==> config.mk <==
export PLATFORM = ihp-sg13g2
export DESIGN_NAME = sync_mton_lane_fifo_flat
export DESIGN_NICKNAME = d
export VERILOG_FILES = /design/src/rtl/sync_mton_lane_fifo_if.sv /design/src/rtl/sync_mton_lane_fifo.sv /design/src/flat_wrapper.sv
export SDC_FILE = /design/constraint.sdc
export NUM_CORES = 1
export LEC_CHECK = 0
export BUFFER_PORTS_ARGS = -buffer_cell sg13g2_buf_2
export CORE_MARGIN = 25
export CORE_UTILIZATION = 35
export DETAILED_ROUTE_END_ITERATION = 10
export GPL_TIMING_DRIVEN = 0
export PLACE_DENSITY = 0.6
export SLEW_MARGIN = 20
export SYNTH_ARGS = -nofsm -noshare
export SYNTH_HDL_FRONTEND = slang
export SYNTH_SLANG_ARGS = --single-unit
==> constraint.sdc <==
create_clock -name i_clk -period 4.3 [get_ports i_clk]
set_clock_uncertainty 0.1 [all_clocks]
set_input_delay 1.075 -clock i_clk [delete_from_list [all_inputs] [get_ports i_clk]]
set_output_delay 1.075 -clock i_clk [all_outputs]
set_load 0.05 [all_outputs]
==> src/rtl/sync_mton_lane_fifo_if.sv <==
// Bundle of the lane FIFO's write, read and status signals. The FIFO takes the
// slave modport and the producer/consumer side takes the master modport.
interface sync_mton_lane_fifo_if #(
  parameter int WIDTH     = 8,
  parameter int DEPTH     = 4,
  parameter int M_WRITERS = 4,
  parameter int N_READERS = 2
);
  logic                          i_flush;
  logic [M_WRITERS-1:0]          i_wr_en;
  logic [M_WRITERS*WIDTH-1:0]    i_wr_data;
  logic                          o_wr_full;
  logic                          o_wr_pfull;
  logic                          o_ovf;
  logic [N_READERS-1:0]          i_rd_en;
  logic [N_READERS*WIDTH-1:0]    o_rd_data;
  logic [N_READERS-1:0]          o_rd_valid;
  logic                          o_rd_empty;
  logic                          o_rd_pempty;
  logic [DEPTH:0]                o_level;

  modport master (
    output i_flush, i_wr_en, i_wr_data, i_rd_en,
    input  o_wr_full, o_wr_pfull, o_ovf, o_rd_data, o_rd_valid,
           o_rd_empty, o_rd_pempty, o_level
  );

  modport slave (
    input  i_flush, i_wr_en, i_wr_data, i_rd_en,
    output o_wr_full, o_wr_pfull, o_ovf, o_rd_data, o_rd_valid,
           o_rd_empty, o_rd_pempty, o_level
  );
endinterface

==> src/rtl/sync_mton_lane_fifo.sv <==
// Single-clock lane FIFO: up to M_WRITERS lanes packed in per cycle, up to
// N_READERS lanes handed out per cycle with registered per-reader valid/data.
module sync_mton_lane_fifo #(
  parameter int WIDTH     = 8,
  parameter int DEPTH     = 4,
  parameter int M_WRITERS = 4,
  parameter int N_READERS = 2,
  parameter int PFULL_TH  = 12,
  parameter int PEMPTY_TH = 2
) (
  input logic                    i_clk,
  input logic                    i_rstn,
  sync_mton_lane_fifo_if.slave   bus
);
  localparam int CAP      = 2**DEPTH;
  localparam int LW       = DEPTH + 1;
  localparam int WN_W     = $clog2(M_WRITERS) + 1;
  localparam int RN_W     = $clog2(N_READERS) + 1;
  localparam int FULL_LVL = CAP - M_WRITERS;

  // Handshake: there is no backpressure per lane. A write cycle is all-or-nothing
  // (accepted only while o_wr_full is low, otherwise dropped and o_ovf set), and
  // each enabled reader is answered one cycle later by o_rd_valid/o_rd_data.
  logic [WIDTH-1:0]           r_mem [CAP];
  logic [DEPTH-1:0]           r_wptr;
  logic [DEPTH-1:0]           r_rptr;
  logic [LW-1:0]              r_level;
  logic                       r_ovf;
  logic [N_READERS*WIDTH-1:0] r_rd_data;
  logic [N_READERS-1:0]       r_rd_valid;

  logic                       w_full;
  logic [LW-1:0]              w_wcnt;
  logic [LW-1:0]              w_rcnt;
  logic [WN_W-1:0]            w_wn;
  logic [RN_W-1:0]            w_rn;
  logic [LW-1:0]              w_wn_acc;
  logic [LW-1:0]              w_rn_l;
  logic [DEPTH-1:0]           w_wofs [M_WRITERS];
  logic [DEPTH-1:0]           w_raddr [N_READERS];
  logic [N_READERS-1:0]       w_grant;
  logic [N_READERS*WIDTH-1:0] w_rd_next;

  assign w_full = (r_level > LW'(FULL_LVL));

  // Each lane's offset is the number of enabled lanes below it, giving dense packing.
  always_comb begin
    w_wcnt  = '0;
    w_rcnt  = '0;
    w_grant = '0;
    w_rd_next = '0;
    for (int k = 0; k < M_WRITERS; k++) begin
      w_wofs[k] = w_wcnt[DEPTH-1:0];
      if (bus.i_wr_en[k]) w_wcnt = w_wcnt + LW'(1);
    end
    for (int r = 0; r < N_READERS; r++) begin
      w_raddr[r] = r_rptr + w_rcnt[DEPTH-1:0];
      if (bus.i_rd_en[r] && (w_rcnt < r_level)) begin
        w_grant[r] = 1'b1;
        w_rd_next[r*WIDTH +: WIDTH] = r_mem[w_raddr[r]];
        w_rcnt = w_rcnt + LW'(1);
      end
    end
    w_wn     = WN_W'(w_wcnt);
    w_rn     = RN_W'(w_rcnt);
    w_wn_acc = w_full ? '0 : LW'(w_wn);
    w_rn_l   = LW'(w_rn);
  end

  always_ff @(posedge i_clk) begin
    if (!bus.i_flush && !w_full) begin
      for (int k = 0; k < M_WRITERS; k++) begin
        if (bus.i_wr_en[k]) r_mem[r_wptr + w_wofs[k]] <= bus.i_wr_data[k*WIDTH +: WIDTH];
      end
    end
  end

  always_ff @(posedge i_clk or negedge i_rstn) begin
    if (!i_rstn) begin
      r_wptr     <= '0;
      r_rptr     <= '0;
      r_level    <= '0;
      r_ovf      <= 1'b0;
      r_rd_data  <= '0;
      r_rd_valid <= '0;
    end else if (bus.i_flush) begin
      r_wptr     <= '0;
      r_rptr     <= '0;
      r_level    <= '0;
      r_ovf      <= 1'b0;
      r_rd_data  <= '0;
      r_rd_valid <= '0;
    end else begin
      r_wptr     <= r_wptr + w_wn_acc[DEPTH-1:0];
      r_rptr     <= r_rptr + w_rn_l[DEPTH-1:0];
      r_level    <= r_level + w_wn_acc - w_rn_l;
      r_rd_data  <= w_rd_next;
      r_rd_valid <= w_grant;
      if (w_full && (|bus.i_wr_en)) r_ovf <= 1'b1;
    end
  end

  assign bus.o_wr_full   = w_full;
  assign bus.o_wr_pfull  = (r_level >= LW'(PFULL_TH));
  assign bus.o_ovf       = r_ovf;
  assign bus.o_rd_data   = r_rd_data;
  assign bus.o_rd_valid  = r_rd_valid;
  assign bus.o_rd_empty  = (r_level == '0);
  assign bus.o_rd_pempty = (r_level <= LW'(PEMPTY_TH));
  assign bus.o_level     = r_level;
endmodule

==> src/flat_wrapper.sv <==
// flat-port wrapper written by rule: the top's interface ports become plain ports
module sync_mton_lane_fifo_flat 
#(
  parameter int WIDTH     = 8,
  parameter int DEPTH     = 4,
  parameter int M_WRITERS = 4,
  parameter int N_READERS = 2,
  parameter int PFULL_TH  = 12,
  parameter int PEMPTY_TH = 2
)
  (i_clk, i_rstn, bus_i_flush, bus_i_wr_en, bus_i_wr_data, bus_i_rd_en, bus_o_wr_full, bus_o_wr_pfull, bus_o_ovf, bus_o_rd_data, bus_o_rd_valid, bus_o_rd_empty, bus_o_rd_pempty, bus_o_level);
  sync_mton_lane_fifo_if #(.WIDTH(WIDTH), .DEPTH(DEPTH), .M_WRITERS(M_WRITERS), .N_READERS(N_READERS)) bus_i ();
  input logic i_clk;
  input logic i_rstn;
  input wire logic [$bits(bus_i.i_flush)-1:0] bus_i_flush;
  input wire logic [$bits(bus_i.i_wr_en)-1:0] bus_i_wr_en;
  input wire logic [$bits(bus_i.i_wr_data)-1:0] bus_i_wr_data;
  input wire logic [$bits(bus_i.i_rd_en)-1:0] bus_i_rd_en;
  output wire logic [$bits(bus_i.o_wr_full)-1:0] bus_o_wr_full;
  output wire logic [$bits(bus_i.o_wr_pfull)-1:0] bus_o_wr_pfull;
  output wire logic [$bits(bus_i.o_ovf)-1:0] bus_o_ovf;
  output wire logic [$bits(bus_i.o_rd_data)-1:0] bus_o_rd_data;
  output wire logic [$bits(bus_i.o_rd_valid)-1:0] bus_o_rd_valid;
  output wire logic [$bits(bus_i.o_rd_empty)-1:0] bus_o_rd_empty;
  output wire logic [$bits(bus_i.o_rd_pempty)-1:0] bus_o_rd_pempty;
  output wire logic [$bits(bus_i.o_level)-1:0] bus_o_level;
  assign bus_i.i_flush = bus_i_flush;
  assign bus_i.i_wr_en = bus_i_wr_en;
  assign bus_i.i_wr_data = bus_i_wr_data;
  assign bus_i.i_rd_en = bus_i_rd_en;
  assign bus_o_wr_full = bus_i.o_wr_full;
  assign bus_o_wr_pfull = bus_i.o_wr_pfull;
  assign bus_o_ovf = bus_i.o_ovf;
  assign bus_o_rd_data = bus_i.o_rd_data;
  assign bus_o_rd_valid = bus_i.o_rd_valid;
  assign bus_o_rd_empty = bus_i.o_rd_empty;
  assign bus_o_rd_pempty = bus_i.o_rd_pempty;
  assign bus_o_level = bus_i.o_level;
  sync_mton_lane_fifo #(.WIDTH(WIDTH), .DEPTH(DEPTH), .M_WRITERS(M_WRITERS), .N_READERS(N_READERS), .PFULL_TH(PFULL_TH), .PEMPTY_TH(PEMPTY_TH)) u_core (.i_clk(i_clk), .i_rstn(i_rstn), .bus(bus_i));
endmodule
# ---- After elaboration in Yosys (flattened, before gate mapping)
# Memory sizes are Yosys's and may differ from the RTL's.
# Cells that the tools add are included.
dict set report op_classes {
  n_addsub 12
  order_cmp 5
  muxes 30
  reduce_logical 9
}
# operator count
set ops {}
lappend ops {{two-way mux 1 bit} 18}
lappend ops {{two-way mux 16 bit} 1}
lappend ops {{two-way mux 8 bit} 2}
lappend ops {{adder 4 bit} 3}
lappend ops {{two-way mux 4 bit} 3}
lappend ops {{adder 4 x 1 -> 4 bit} 2}
lappend ops {{two-way mux 2 bit} 3}
lappend ops {{two-way mux 3 bit} 2}
lappend ops {{adder 5 bit} 1}
lappend ops {{greater-or-equal comparator 5 x 4 -> 1 bit, second input constant} 1}
lappend ops {{> comparator 5 x 4 -> 1 bit, second input constant} 1}
lappend ops {{less-or-equal comparator 5 x 2 -> 1 bit, second input constant} 1}
lappend ops {{zero test 5 bit} 1}
lappend ops {{< comparator 1 x 5 -> 1 bit} 1}
lappend ops {{< comparator 1 x 5 -> 1 bit, first input constant} 1}
lappend ops {{two-way mux 5 bit} 1}
lappend ops {{subtractor 5 x 2 -> 5 bit} 1}
lappend ops {{adder 1 x 1 -> 2 bit, second input constant} 2}
lappend ops {{adder 4 x 2 -> 4 bit} 1}
lappend ops {{logical AND 1 bit} 4}
lappend ops {{OR reduction 4 bit} 1}
lappend ops {{adder 2 x 1 -> 3 bit, second input constant} 1}
lappend ops {{adder 3 x 1 -> 3 bit, second input constant} 1}
lappend ops {{zero test 1 bit} 2}
lappend ops {{nonzero test 2 bit} 1}
dict set report totals {
  ff_bits 32
  ramBits 128
  in_bits 41
  output_inout_bits 28
  word_cells 63
  memories 1
}
# name words word_bits read_ports rd_ports_with_merged_regs wr line_no
set memory_table {}
lappend memory_table {u_core.r_mem 16 8 2 0 4 sync_mton_lane_fifo.sv:24} ;# logic [WIDTH-1:0] r_mem [CAP];

# ---- Logic depth before layout (Yosys ltp)
# Gate-level depths: netlist (run 1).
dict set report depth {
  word_depth 11
  ltp_mapped 14
}

# ---- Worst setup path before layout (run 1)
# No wires, ideal clock.
dict set report synth_timing {
  path_type {input -> register}
  startpoint {input bus_i_wr_en[1]}
  endpoint {register u_core.r_level[3] (netlist: u_core.bus.o_level[3])}
  arrival_time_ns 2.240
  setup_slack_ns 1.839
  path_stages 11
  n_path_buf 4
  cell_sequence {buf_16 xor2_1 buf_4 xnor2_1 buf_2 nor2_1 a221oi_1 a221oi_1 buf_4 a221oi_1 mux2_1}
}
dict set report synth_via {
  elab_chain_len 9
}
# element line_no
set synth_rtl {}
lappend synth_rtl {{start, declared} flat_wrapper.sv:16} ;# input wire logic [$bits(bus_i.i_wr_en)-1:0] bus_i_wr_en;
lappend synth_rtl {{two-way mux 2 bit *} sync_mton_lane_fifo.sv:54} ;# if (bus.i_wr_en[k]) w_wcnt = w_wcnt + LW'(1);
lappend synth_rtl {{adder 2 x 1 -> 3 bit} sync_mton_lane_fifo.sv:54}
lappend synth_rtl {{two-way mux 4 bit *} sync_mton_lane_fifo.sv:54}
lappend synth_rtl {{adder 3 x 1 -> 3 bit} sync_mton_lane_fifo.sv:54}
lappend synth_rtl {{two-way mux 3 bit *} sync_mton_lane_fifo.sv:54}
lappend synth_rtl {{two-way mux 3 bit *} sync_mton_lane_fifo.sv:66} ;# w_wn_acc = w_full ? '0 : LW'(w_wn);
lappend synth_rtl {{adder 5 bit *} sync_mton_lane_fifo.sv:96} ;# r_level <= r_level + w_wn_acc - w_rn_l;
lappend synth_rtl {{subtractor 5 x 2 -> 5 bit *} sync_mton_lane_fifo.sv:96}
lappend synth_rtl {{two-way mux 5 bit *} sync_mton_lane_fifo.sv:86} ;# end else if (bus.i_flush) begin
lappend synth_rtl {{end signal, assigned} sync_mton_lane_fifo.sv:96}
lappend synth_rtl {{end, declared} sync_mton_lane_fifo.sv:27} ;# logic [LW-1:0] r_level;
# Mark *: on every way between the ends. The rest lies on a longest branch, timed or not.
# A chain may end at the register's enable or synchronous reset.

# ---- Worst setup path in the final report (run 1)
dict set report layout_timing {
  startpoint {register u_core.r_level[2] (netlist: u_core.bus.o_level[2])}
  endpoint {output bus_o_wr_full}
}
dict set report layout_via {
  elab_chain_len 1
}
# element line_no
set layout_rtl {}
lappend layout_rtl {{> comparator 5 x 4 -> 1 bit} sync_mton_lane_fifo.sv:44} ;# assign w_full = (r_level > LW'(FULL_LVL));
lappend layout_rtl {{end, declared} flat_wrapper.sv:19} ;# output wire logic [$bits(bus_i.o_wr_full)-1:0] bus_o_wr_full;
# No other way between the ends.

==> results.yml, run 1 <==
sta:
  rsz0062_at_grt: "no"
  setup_viol: 0
  hold_viol: 0
  period_share_pct: 73.4
  period_minus_slack_ns: 3.16
  setup_slack_ns: 1.14
  maxSlewViolCount: 0
  relSlewSlack_pct: 81.5
  fmax_mhz: 317
  drv_fanout: 1
  setup-tns-final_ns: 0
  worst_pin_slew_ns: 0.464
global_route:
  grt_remaining_overflow: 0
  antenna_found_initial: 0
  grt_max_degree: 17
  grt_use_total_pct: 12.1
  grt_pass1_wl_mm: 135
  grt_pass1_vias: 15900
cells_and_area:
  diodes: 0
  fillers: 4583
  multi_input_area_um2: 14800
  final_nets: 2226
  register_area_um2: 7840
  areaGrowthSynthToFinish_pct: 15.1
  drive_above_1_share_pct: 12.3
clocking:
  clk_pin_slew_ns: 0.03
  postCtsHoldBufs: 0
  clockBufferDepth: 3
  cts_made_buffers: 49
  postCtsResizedCells: 0
  clk-insertion-delay-late_ns: 0.38
  htreeDepth: 5
  cts_setup_buffers: 0
  clock-sinks: 160
  tritoncts: "done"
  root_buffer: "buf_8"
power_and_ir_drop:
  vdd_ir_drop_max_mv: 11.8
  p_leak_uw: 2.85
  p_per_area_nw_per_um2: 273
die:
  die_area_um2: 104000
  coreArea_um2: 73000
  rows: 71
  die_y_um: 323
  die_w_um: 323
  io_pins: 69
  start_util_pct: 35.7
  nWellTaps: 0
routing:
  metal3WireLength_mm: 42.0
  drc: 0
  via_count: 16900
  drt_iter0_markers: 2181
  wl_per_cell_um: 44.8
  totalWireLength_mm: 97.8
  ant_nets: 0
  via_per_inst: 7.74
  wl_metal2_mm: 36.3
  firstDrtPassIters: 5
  dr_wl_metal4_mm: 16.2
place:
  place_congestion: 0.607
  post-place-ws_ns: 1.02
  dp_hpwl_mm: 78.4
  io_buffers: 36
critical_path:
  end_kind: "output pin"
  start_kind: "flip-flop"
  required_ns: 3.12
  worstSetupPathType: "reg2out"
  path_max_fanout: 8
  critPathArrivalTime_ns: 1.98
synth:
  syn_avg_cell_area_um2: 14.4
  ys_seq_area_share_pct: 30.1
  synth.distinct_cells: 40
  synthCells: 1807
  ys_ff_latch: 160
  ys_warn_count: 1
  syn_area_um2: 26100
outcome:
  status: "finished with violations"
  violations: "max-fanout violations"
hold_path:
  hold_class: "reg2reg"
job:
  maxCapViolations: 0
[cells in the final DEF, fill, tap and decap left out, types with 2 or more instances in the layout]
master and count:
mux4_1 37, xnor2_1 22, buf_4 48, inv_1 81
a21oi_1 77, tiehi 128, o21ai_1 146, mux2_1 107
xor2_1 9, nand2_1 127, nor3_2 7, buf_1 290
nand3b_1 11, a22oi_1 71, and2_1 50, buf_2 125
dfrbpq_1 160, a21oi_2 5, buf_8 49, nor2_1 70
a21o_1 87, or2_1 12, inv_2 2, nor2b_1 16
nor4_1 16, and3_1 7, nor3_1 43, or3_1 11
nand3_1 196, nand2_2 3, a221oi_1 92, nand2b_1 8
buf_16 20, or4_1 4, and4_1 10, nand4_1 27
nor2_2 4, nor4_2 3
[worst max-delay path: stages (launching register included)]
cell	delay, ns
dfrbpq_1	0.18
buf_4	0.09
buf_1	0.17
and2_1	0.15
a21oi_2	0.07
buf_8	0.10
inv_4	0.03
buf_1	0.20
buf_4	0.18
buf_1	0.23
buf_2	0.22
[area by class of cell]
| cell class | count | area share (%) |
|---|---|---|
| sequential | 160 | 26.1 |
| clock buffer | 49 | 5.01 |
| multi-input combinational | 1279 | 49.3 |
| inverter | 84 | 1.55 |
| buffer | 283 | 9.92 |
| timing repair buffer | 200 | 5.05 |
| tie | 128 | 3.09 |
[layer usage]
metal | vias up | track usage, % | part of all wire [%]
Metal2 | 7769 | 25.2 | 37
Metal1 | 7299 | - | -
Metal5 | - | 1.17 | 3.4
Metal4 | 214 | 3.95 | 17
Metal3 | 1611 | 18.8 | 43
[final timing paths]
path	start	end	slack (ns)	depth (start not counted)
worst max-delay path	u_core.bus.o_level[2]	bus_o_wr_full	1.14	10
worst min-delay path	u_core.bus.o_ovf	u_core.bus.o_ovf	0.19	2
worst max register to register	u_core.bus.o_level[0]	u_core.r_mem[14][0]	1.56	17
worst min register to register	u_core.bus.o_ovf	u_core.bus.o_ovf	0.19	2
max in group asynchronous	i_rstn	u_core.bus.o_level[0]	2.65	3
min in group asynchronous	i_rstn	u_core.bus.o_rd_data[0]	1.07	2
[sequential cells by signal, summed over array words and instances, names as in the netlist]
| signal | cells |
|---|---|
| u_core.bus.o_level | 5 |
| u_core.bus.o_ovf | 1 |
| u_core.bus.o_rd_data | 16 |
| u_core.bus.o_rd_valid | 2 |
| u_core.r_mem | 128 |
| u_core.r_rptr | 4 |
| u_core.r_wptr | 4 |
[cells by family after synthesis]
kind of cell	after synthesis	synth area share [%]
flip-flops	160	30.1
AND/OR/NAND/NOR	626	21.8
buffers and inverters	367	13.2
XOR/XNOR	31	1.73
other	1	0.0278
multiplexers	144	12.8
AO/OA/AOI/OAI	478	20.3
[stage by stage]
stage          total power, uW  cell area (um2)  utilization, %  instances  hold slack (ns)
3_5_place_dp              6450            28500            39.1       2134            0.178
2_1_floorplan             5250            27000               -       1934            0.167
3_3_place_gp              6240            27300            37.4       1970            0.185
5_1_grt                   8490            30000            41.1       2183            0.213
4_1_cts                   8100            30000            41.1       2183            0.190
6_report                  8200            30000            41.1       2183            0.192
[power by group]
| group | internal (uW) | switching (uW) | total [uW] |
|---|---|---|---|
| sequential | 2810 | 357 | 3170 |
| clock | 1100 | 544 | 1650 |
| combinational | 1390 | 2000 | 3380 |
[synth_stat cells, drive strengths merged]
master,instances,area share (%)
buf,283,11
nand3,196,6.8
dfrbpq,160,30
o21ai,146,5.1
nand2,130,3.7
mux2,107,7.4
a221oi,92,5.1
a21o,87,4.2
inv,84,1.8
a21oi,82,3.0
nor2,74,2.1
a22oi,71,3.0
and2,50,1.7
nor3,50,1.9
mux4,37,5.4
nand4,27,1.1
xnor2,22,1.2
nor4,19,0.92
nor2b,17,0.61
or2,12,0.42
nand3b,11,0.54
or3,11,0.54
and4,10,0.56
xor2,9,0.50
nand2b,8,0.28
and3,7,0.34
or4,4,0.22
tiehi,1,0.028
No activity file was read; power rests on OpenSTA's default activity.
==> run 2: changes to the inputs <==
--- a/config.mk
+++ b/config.mk
@@ -5,6 +5,7 @@
 export SDC_FILE = /design/constraint.sdc
 export NUM_CORES = 1
 export LEC_CHECK = 0
+export ABC_AREA = 1
 export BUFFER_PORTS_ARGS = -buffer_cell sg13g2_buf_2
 export CORE_MARGIN = 25
 export CORE_UTILIZATION = 35
==> constraint.sdc (replaced) <==
create_clock -name i_clk -period 3.2 [get_ports i_clk]
set_clock_uncertainty 0.1 [all_clocks]
set_input_delay 0.8 -clock i_clk [delete_from_list [all_inputs] [get_ports i_clk]]
set_output_delay 0.8 -clock i_clk [all_outputs]
set_load 0.05 [all_outputs]
==> results.yml, run 2 <==
routing:
  totalWireLength_mm: 90.3
  highest_layer: "Metal5"
  drt_iter0_markers: 1867
  ant_nets: 0
  metal3WireLength_mm: 40.9
  via_per_inst: 6.98
  drc: 0
  wl_metal2_mm: 34.9
  dr_wl_metal4_mm: 13.3
  via_count: 16300
  firstDrtPassIters: 5
  wl_per_cell_um: 38.8
sta:
  holdWs_ns: 0.184
  maxSlewViolCount: 0
  rsz0062_at_grt: "no"
  setup_viol: 0
  worst_pin_slew_ns: 0.497
  fmax_mhz: 343
  drv_fanout: 1
  hold_viol: 0
  period_minus_slack_ns: 2.91
  period_share_pct: 91.0
  relSlewSlack_pct: 80.2
critical_path:
  path_cells: "buf_2 > buf_1 > nor2_2 > buf_8 > buf_1 > nand2_1 > nor3_2 > nand2_1 > buf_4 > buf_1 > inv_4 > buf_1 > nor2_1 > buf_4 > buf_1 > inv_1 > nor3_2 > buf_8 > nand2_2 > nand3_1"
  reg2reg_from: "u_core.bus.o_level[2]"
  critical_path.most_common_cell: "buf_1"
  end_kind: "flip-flop"
  path_max_fanout: 8
  required_ns: 3.34
  critPathArrivalTime_ns: 3.06
  critPathMaxStageDelay_ns: 0.24
  worstSetupPathType: "in2reg"
  crit_start: "bus_i_flush"
  start_kind: "primary input"
  slowest_stage: "buf_1"
place:
  place_congestion: 0.608
  dp_hpwl_mm: 75.5
  dpl_cell_area_um2: 26200
  io_buffers: 42
power_and_ir_drop:
  power_switching_uw: 3880
  p_clk_share_pct: 21.3
  internal_power_uw: 6610
  p_leak_uw: 2.56
  vdd_ir_drop_max_mv: 12.4
  swShare_pct: 37.0
  p_comb_share_pct: 37.6
  p_seq_share_pct: 41.1
  p_per_area_nw_per_um2: 379
global_route:
  grt_pass1_wl_mm: 125
  grt_use_total_pct: 11.9
  grt_remaining_overflow: 0
  grt_pass1_vias: 15300
  grt_max_degree: 17
  antenna_found_initial: 0
outcome:
  status: "finished with violations"
  violations: "max-fanout violations"
cells_and_area:
  final_cell_mix: "375 x a21oi_1, 276 x nand2_1, 258 x o21ai_1, 243 x buf_1, 164 x inv_1"
  diodes: 0
  largest_reg_flops: 128
  final_nets: 2372
  drive_above_1_share_pct: 13.9
  postLayoutCellArea_um2: 27700
  final_common_cell: "a21oi_1"
  fillers: 4423
  areaGrowthSynthToFinish_pct: 16.1
  postLayoutCoreUtil_pct: 41.4
synth:
  ys_top_cells_by_area: "dfrbpq_1 33%, a21oi_1 14%, o21ai_1 9.8%, nand2_1 8.4%, nand3_1 5.9%"
  synth.distinct_cells: 34
  netlist_top_cells_count: "375 x a21oi_1, 276 x nand2_1, 258 x o21ai_1"
  synth_ff_type: "dfrbpq_1"
  ys_warn_count: 1
  ys_seq_area_share_pct: 32.9
  syn_avg_cell_area_um2: 12.1
  synth_top_cell_by_area: "dfrbpq_1"
  synth_most_common_cell: "a21oi_1"
  synth_top_area_share_pct: 32.9
  synthCells: 1970
  syn_area_um2: 23800
  ys_ff_latch: 160
hold_path:
  min-delay-start: "u_core.bus.o_ovf"
  hold_class: "reg2reg"
die:
  start_util_pct: 35.7
  io_pins: 69
  rows: 68
  die_y_um: 311
  coreArea_um2: 66900
  die_area_um2: 96700
  die_w_um: 311
  nWellTaps: 0
clocking:
  htreeDepth: 5
  cts_made_buffers: 49
  cts_setup_buffers: 0
  tritoncts: "done"
  root_buffer: "buf_8"
  clock-sinks: 160
  postCtsResizedCells: 0
  clockBufferDepth: 3
  clk_pin_slew_ns: 0.04
  postCtsHoldBufs: 0
  clk-insertion-delay-late_ns: 0.38
job:
  maxCapViolations: 0
[run 2: cell types whose count changed after synthesis, sizes merged, moves of 84 or more]
cell / change
a21oi: +296
nand2: +199
inv: +117
o21ai: +112
mux2: -107
buf: -84
[run 2: cells by family (layout without fill, tap and decap cells)]
family	Yosys count	count (layout)	share of synthesized area (%)
xor+xnor	16	16	0.974
flops	160	160	32.9
simple gates	669	669	24.0
other cells	1	128	0.0304
compound gates	724	724	28.5
buf+inv	400	632	13.6
[run 2: layout make-up]
type                    count  area [um2]  area share (%)
multi-input cells        1409       12800            46.1
flip-flops and latches    160        7840            28.3
plain buffers             199        2040            7.38
clock buffers              49        1500            5.44
repair buffers            183        1400            5.08
inverters                 201        1190            4.30
tie cells                 128         929            3.36
[run 2: path summary, 6_finish.rpt]
check | to | slack (ns) | cells past startpoint
worst min-delay path | u_core.bus.o_ovf | 0.18 | 2
worst max-delay path | u_core.r_mem[3][6] | 0.29 | 20
min in group asynchronous | u_core.r_wptr[0] | 0.84 | 2
max in group asynchronous | u_core.bus.o_rd_valid[0] | 1.59 | 4
worst min register to register | u_core.bus.o_ovf | 0.18 | 2
worst max register to register | u_core.r_mem[3][5] | 0.50 | 22
[run 2: metrics by stage]
| step | setup slack [ns] | setup TNS, ns | total power, uW | instances |
|---|---|---|---|---|
| floorplan | 0.901 | 0 | 6640 | 2097 |
| global placement | 0.396 | 0 | 7890 | 2139 |
| detailed placement | -0.0307 | -0.203 | 8130 | 2280 |
| CTS | 0.362 | 0 | 10400 | 2329 |
| global route | 0.170 | 0 | 11000 | 2329 |
| finish | 0.288 | 0 | 10500 | 2329 |
[run 2: routing by layer]
layer   GRT usage, %  vias up
Metal5         0.151        -
Metal4          2.92      122
Metal3          19.7     1331
Metal2          25.6     7450
Metal1             -     7353
[run 2: power groups by stage]
stage	Sequential [uW]	Combinational, uW	Clock (uW)
after floorplan	4210	2420	0
after global placement	4300	3590	0
after detailed placement	4310	3810	0
after CTS	4290	3830	2240
after global routing	4350	4260	2340
final	4310	3950	2240
[run 2: critical path: cells and delay by family]
kind / cells / cell delay [ns]
buf+inv: 12 / 1.46
simple gates: 8 / 0.80
==> run 3: changes to the inputs <==
--- a/config.mk
+++ b/config.mk
@@ -9,9 +9,11 @@
 export BUFFER_PORTS_ARGS = -buffer_cell sg13g2_buf_2
 export CORE_MARGIN = 25
 export CORE_UTILIZATION = 35
+export CTS_BUF_LIST = sg13g2_buf_16
 export DETAILED_ROUTE_END_ITERATION = 10
 export GPL_TIMING_DRIVEN = 0
 export PLACE_DENSITY = 0.6
+export SKIP_LAST_GASP = 1
 export SLEW_MARGIN = 20
 export SYNTH_ARGS = -nofsm -noshare
 export SYNTH_HDL_FRONTEND = slang
==> results.yml, run 3 (synthesis gave the netlist of run 2 again) <==
outcome:
  status: "finished with violations"
  violations: "max-fanout violations"
place:
  dp_hpwl_mm: 75.5
  io_buffers: 42
  dpl_cell_area_um2: 26200
  place_congestion: 0.608
die:
  start_util_pct: 35.7
  rows: 68
  die_w_um: 311
  die_y_um: 311
  io_pins: 69
  die_area_um2: 96700
  nWellTaps: 0
  coreArea_um2: 66900
routing:
  metal3WireLength_mm: 41.0
  firstDrtPassIters: 5
  wl_metal2_mm: 35.0
  totalWireLength_mm: 90.4
  drt_iter0_markers: 1802
  via_count: 16300
  drc: 0
  ant_nets: 0
  highest_layer: "Metal5"
  via_per_inst: 7.01
  wl_per_cell_um: 38.8
  dr_wl_metal4_mm: 13.3
critical_path:
  critPathTopFamily: "buffers and inverters"
  crit_buf_inv: 12
  start_kind: "primary input"
  path_max_fanout: 8
  critical_path.most_common_cell: "buf_1"
  required_ns: 3.26
  slowest_stage: "buf_1"
  path_cells: "buf_2 > buf_1 > nor2_2 > buf_8 > buf_1 > nand2_1 > nor3_2 > nand2_1 > buf_4 > buf_1 > inv_4 > buf_1 > nor2_1 > buf_4 > buf_1 > inv_1 > nor3_2 > buf_8 > nand2_2 > nand3_1"
  worstSetupPathType: "in2reg"
  end_kind: "flip-flop"
  critPathArrivalTime_ns: 3.06
  critPathMaxStageDelay_ns: 0.24
global_route:
  antenna_found_initial: 0
  grt_use_total_pct: 11.9
  grt_pass1_vias: 15300
  grt_remaining_overflow: 0
  grt_pass1_wl_mm: 126
  grt_max_degree: 17
power_and_ir_drop:
  p_leak_uw: 2.54
  p_seq_share_pct: 38.0
  vdd_ir_drop_max_mv: 16.1
  total_power_uw: 11400
  internal_power_uw: 7350
  p_clk_share_pct: 27.1
  power_switching_uw: 4010
  p_per_area_nw_per_um2: 400
  swShare_pct: 35.3
  p_comb_share_pct: 34.8
sta:
  setup_viol: 0
  maxSlewViolCount: 0
  period_minus_slack_ns: 3.00
  setup-tns-final_ns: 0
  fmax_mhz: 334
  drv_fanout: 1
  rsz0062_at_grt: "no"
  hold_viol: 0
  worst_pin_slew_ns: 0.574
  period_share_pct: 93.7
  relSlewSlack_pct: 77.1
hold_path:
  hold_class: "reg2reg"
clocking:
  clk_pin_slew_ns: 0.03
  tritoncts: "done"
  root_buffer: "buf_16"
  cts_setup_buffers: 0
  cts_made_buffers: 49
  clockBufferDepth: 3
  htreeDepth: 5
  clock-sinks: 160
  postCtsResizedCells: 0
  clk-insertion-delay-late_ns: 0.30
  postCtsHoldBufs: 0
cells_and_area:
  final_common_cell: "a21oi_1"
  final_nets: 2372
  postLayoutCellArea_um2: 28400
  largest_reg_flops: 128
  final_cell_mix: "375 x a21oi_1, 276 x nand2_1, 258 x o21ai_1, 243 x buf_1, 164 x inv_1"
  areaGrowthSynthToFinish_pct: 19.1
  drive_above_1_share_pct: 13.9
  fillers: 4354
  diodes: 0
job:
  maxCapViolations: 0
-- run 3: cell types whose count changed in the layout (fill, tap and decap cells not counted) --
| cell | change |
|---|---|
| buf_16 | +33 |
| buf_8 | -33 |
-- run 3: area by class of cell --
class / count / area [um2] / area share (%)
flip-flops and latches: 160 / 7840 / 27.6
inverters: 201 / 1190 / 4.19
repair buffers: 183 / 1400 / 4.95
tie cells: 128 / 929 / 3.27
clock buffers: 49 / 2220 / 7.83
multi-input cells: 1409 / 12800 / 45.0
plain buffers: 199 / 2040 / 7.19
-- run 3: worst paths after layout --
kind | startpoint | to | slack (ns) | depth (start not counted)
setup / recovery | bus_i_flush | u_core.r_mem[3][0] | 0.20 | 20
hold / removal | u_core.bus.o_ovf | u_core.bus.o_ovf | 0.18 | 2
setup reg to reg | u_core.bus.o_level[2] | u_core.r_mem[3][5] | 0.50 | 22
hold reg to reg | u_core.bus.o_ovf | u_core.bus.o_ovf | 0.18 | 2
max in group asynchronous | i_rstn | u_core.bus.o_rd_valid[0] | 1.53 | 4
min in group asynchronous | i_rstn | u_core.r_wptr[3] | 0.91 | 2
-- run 3: layer usage --
| metal | global-route usage [%] | up-vias |
|---|---|---|
| Metal4 | 2.86 | 135 |
| Metal1 | - | 7348 |
| Metal2 | 25.8 | 7477 |
| Metal5 | 0.0562 | - |
| Metal3 | 19.8 | 1376 |
-- run 3: metrics by stage --
stage / std cells / hold WS (ns) / util (%) / setup slack (ns)
final: 2329 / 0.183 / 42.5 / 0.203
after global routing: 2329 / 0.206 / 42.5 / 0.0823
after CTS: 2329 / 0.188 / 42.5 / 0.281
after detailed placement: 2280 / 0.181 / 39.1 / -0.0307
after global placement: 2139 / 0.176 / 37.6 / 0.396
after floorplan: 2097 / 0.183 / - / 0.901
-- run 3: power by group through the flow --
stage,registers (uW),clock network (uW),logic (uW)
detailed placement,4310,0,3810
finish,4320,3080,3960
CTS,4300,3100,3830
floorplan,4210,0,2420
global placement,4300,0,3590
global route,4360,3200,4270
-- run 3: worst reg2reg max path, delay by kind of cell, from the launching register on --
kind / cells / stage delay [ns]
compound gates: 1 / 0.12
buf+inv: 12 / 1.48
simple gates: 9 / 0.69
flops: 1 / 0.18
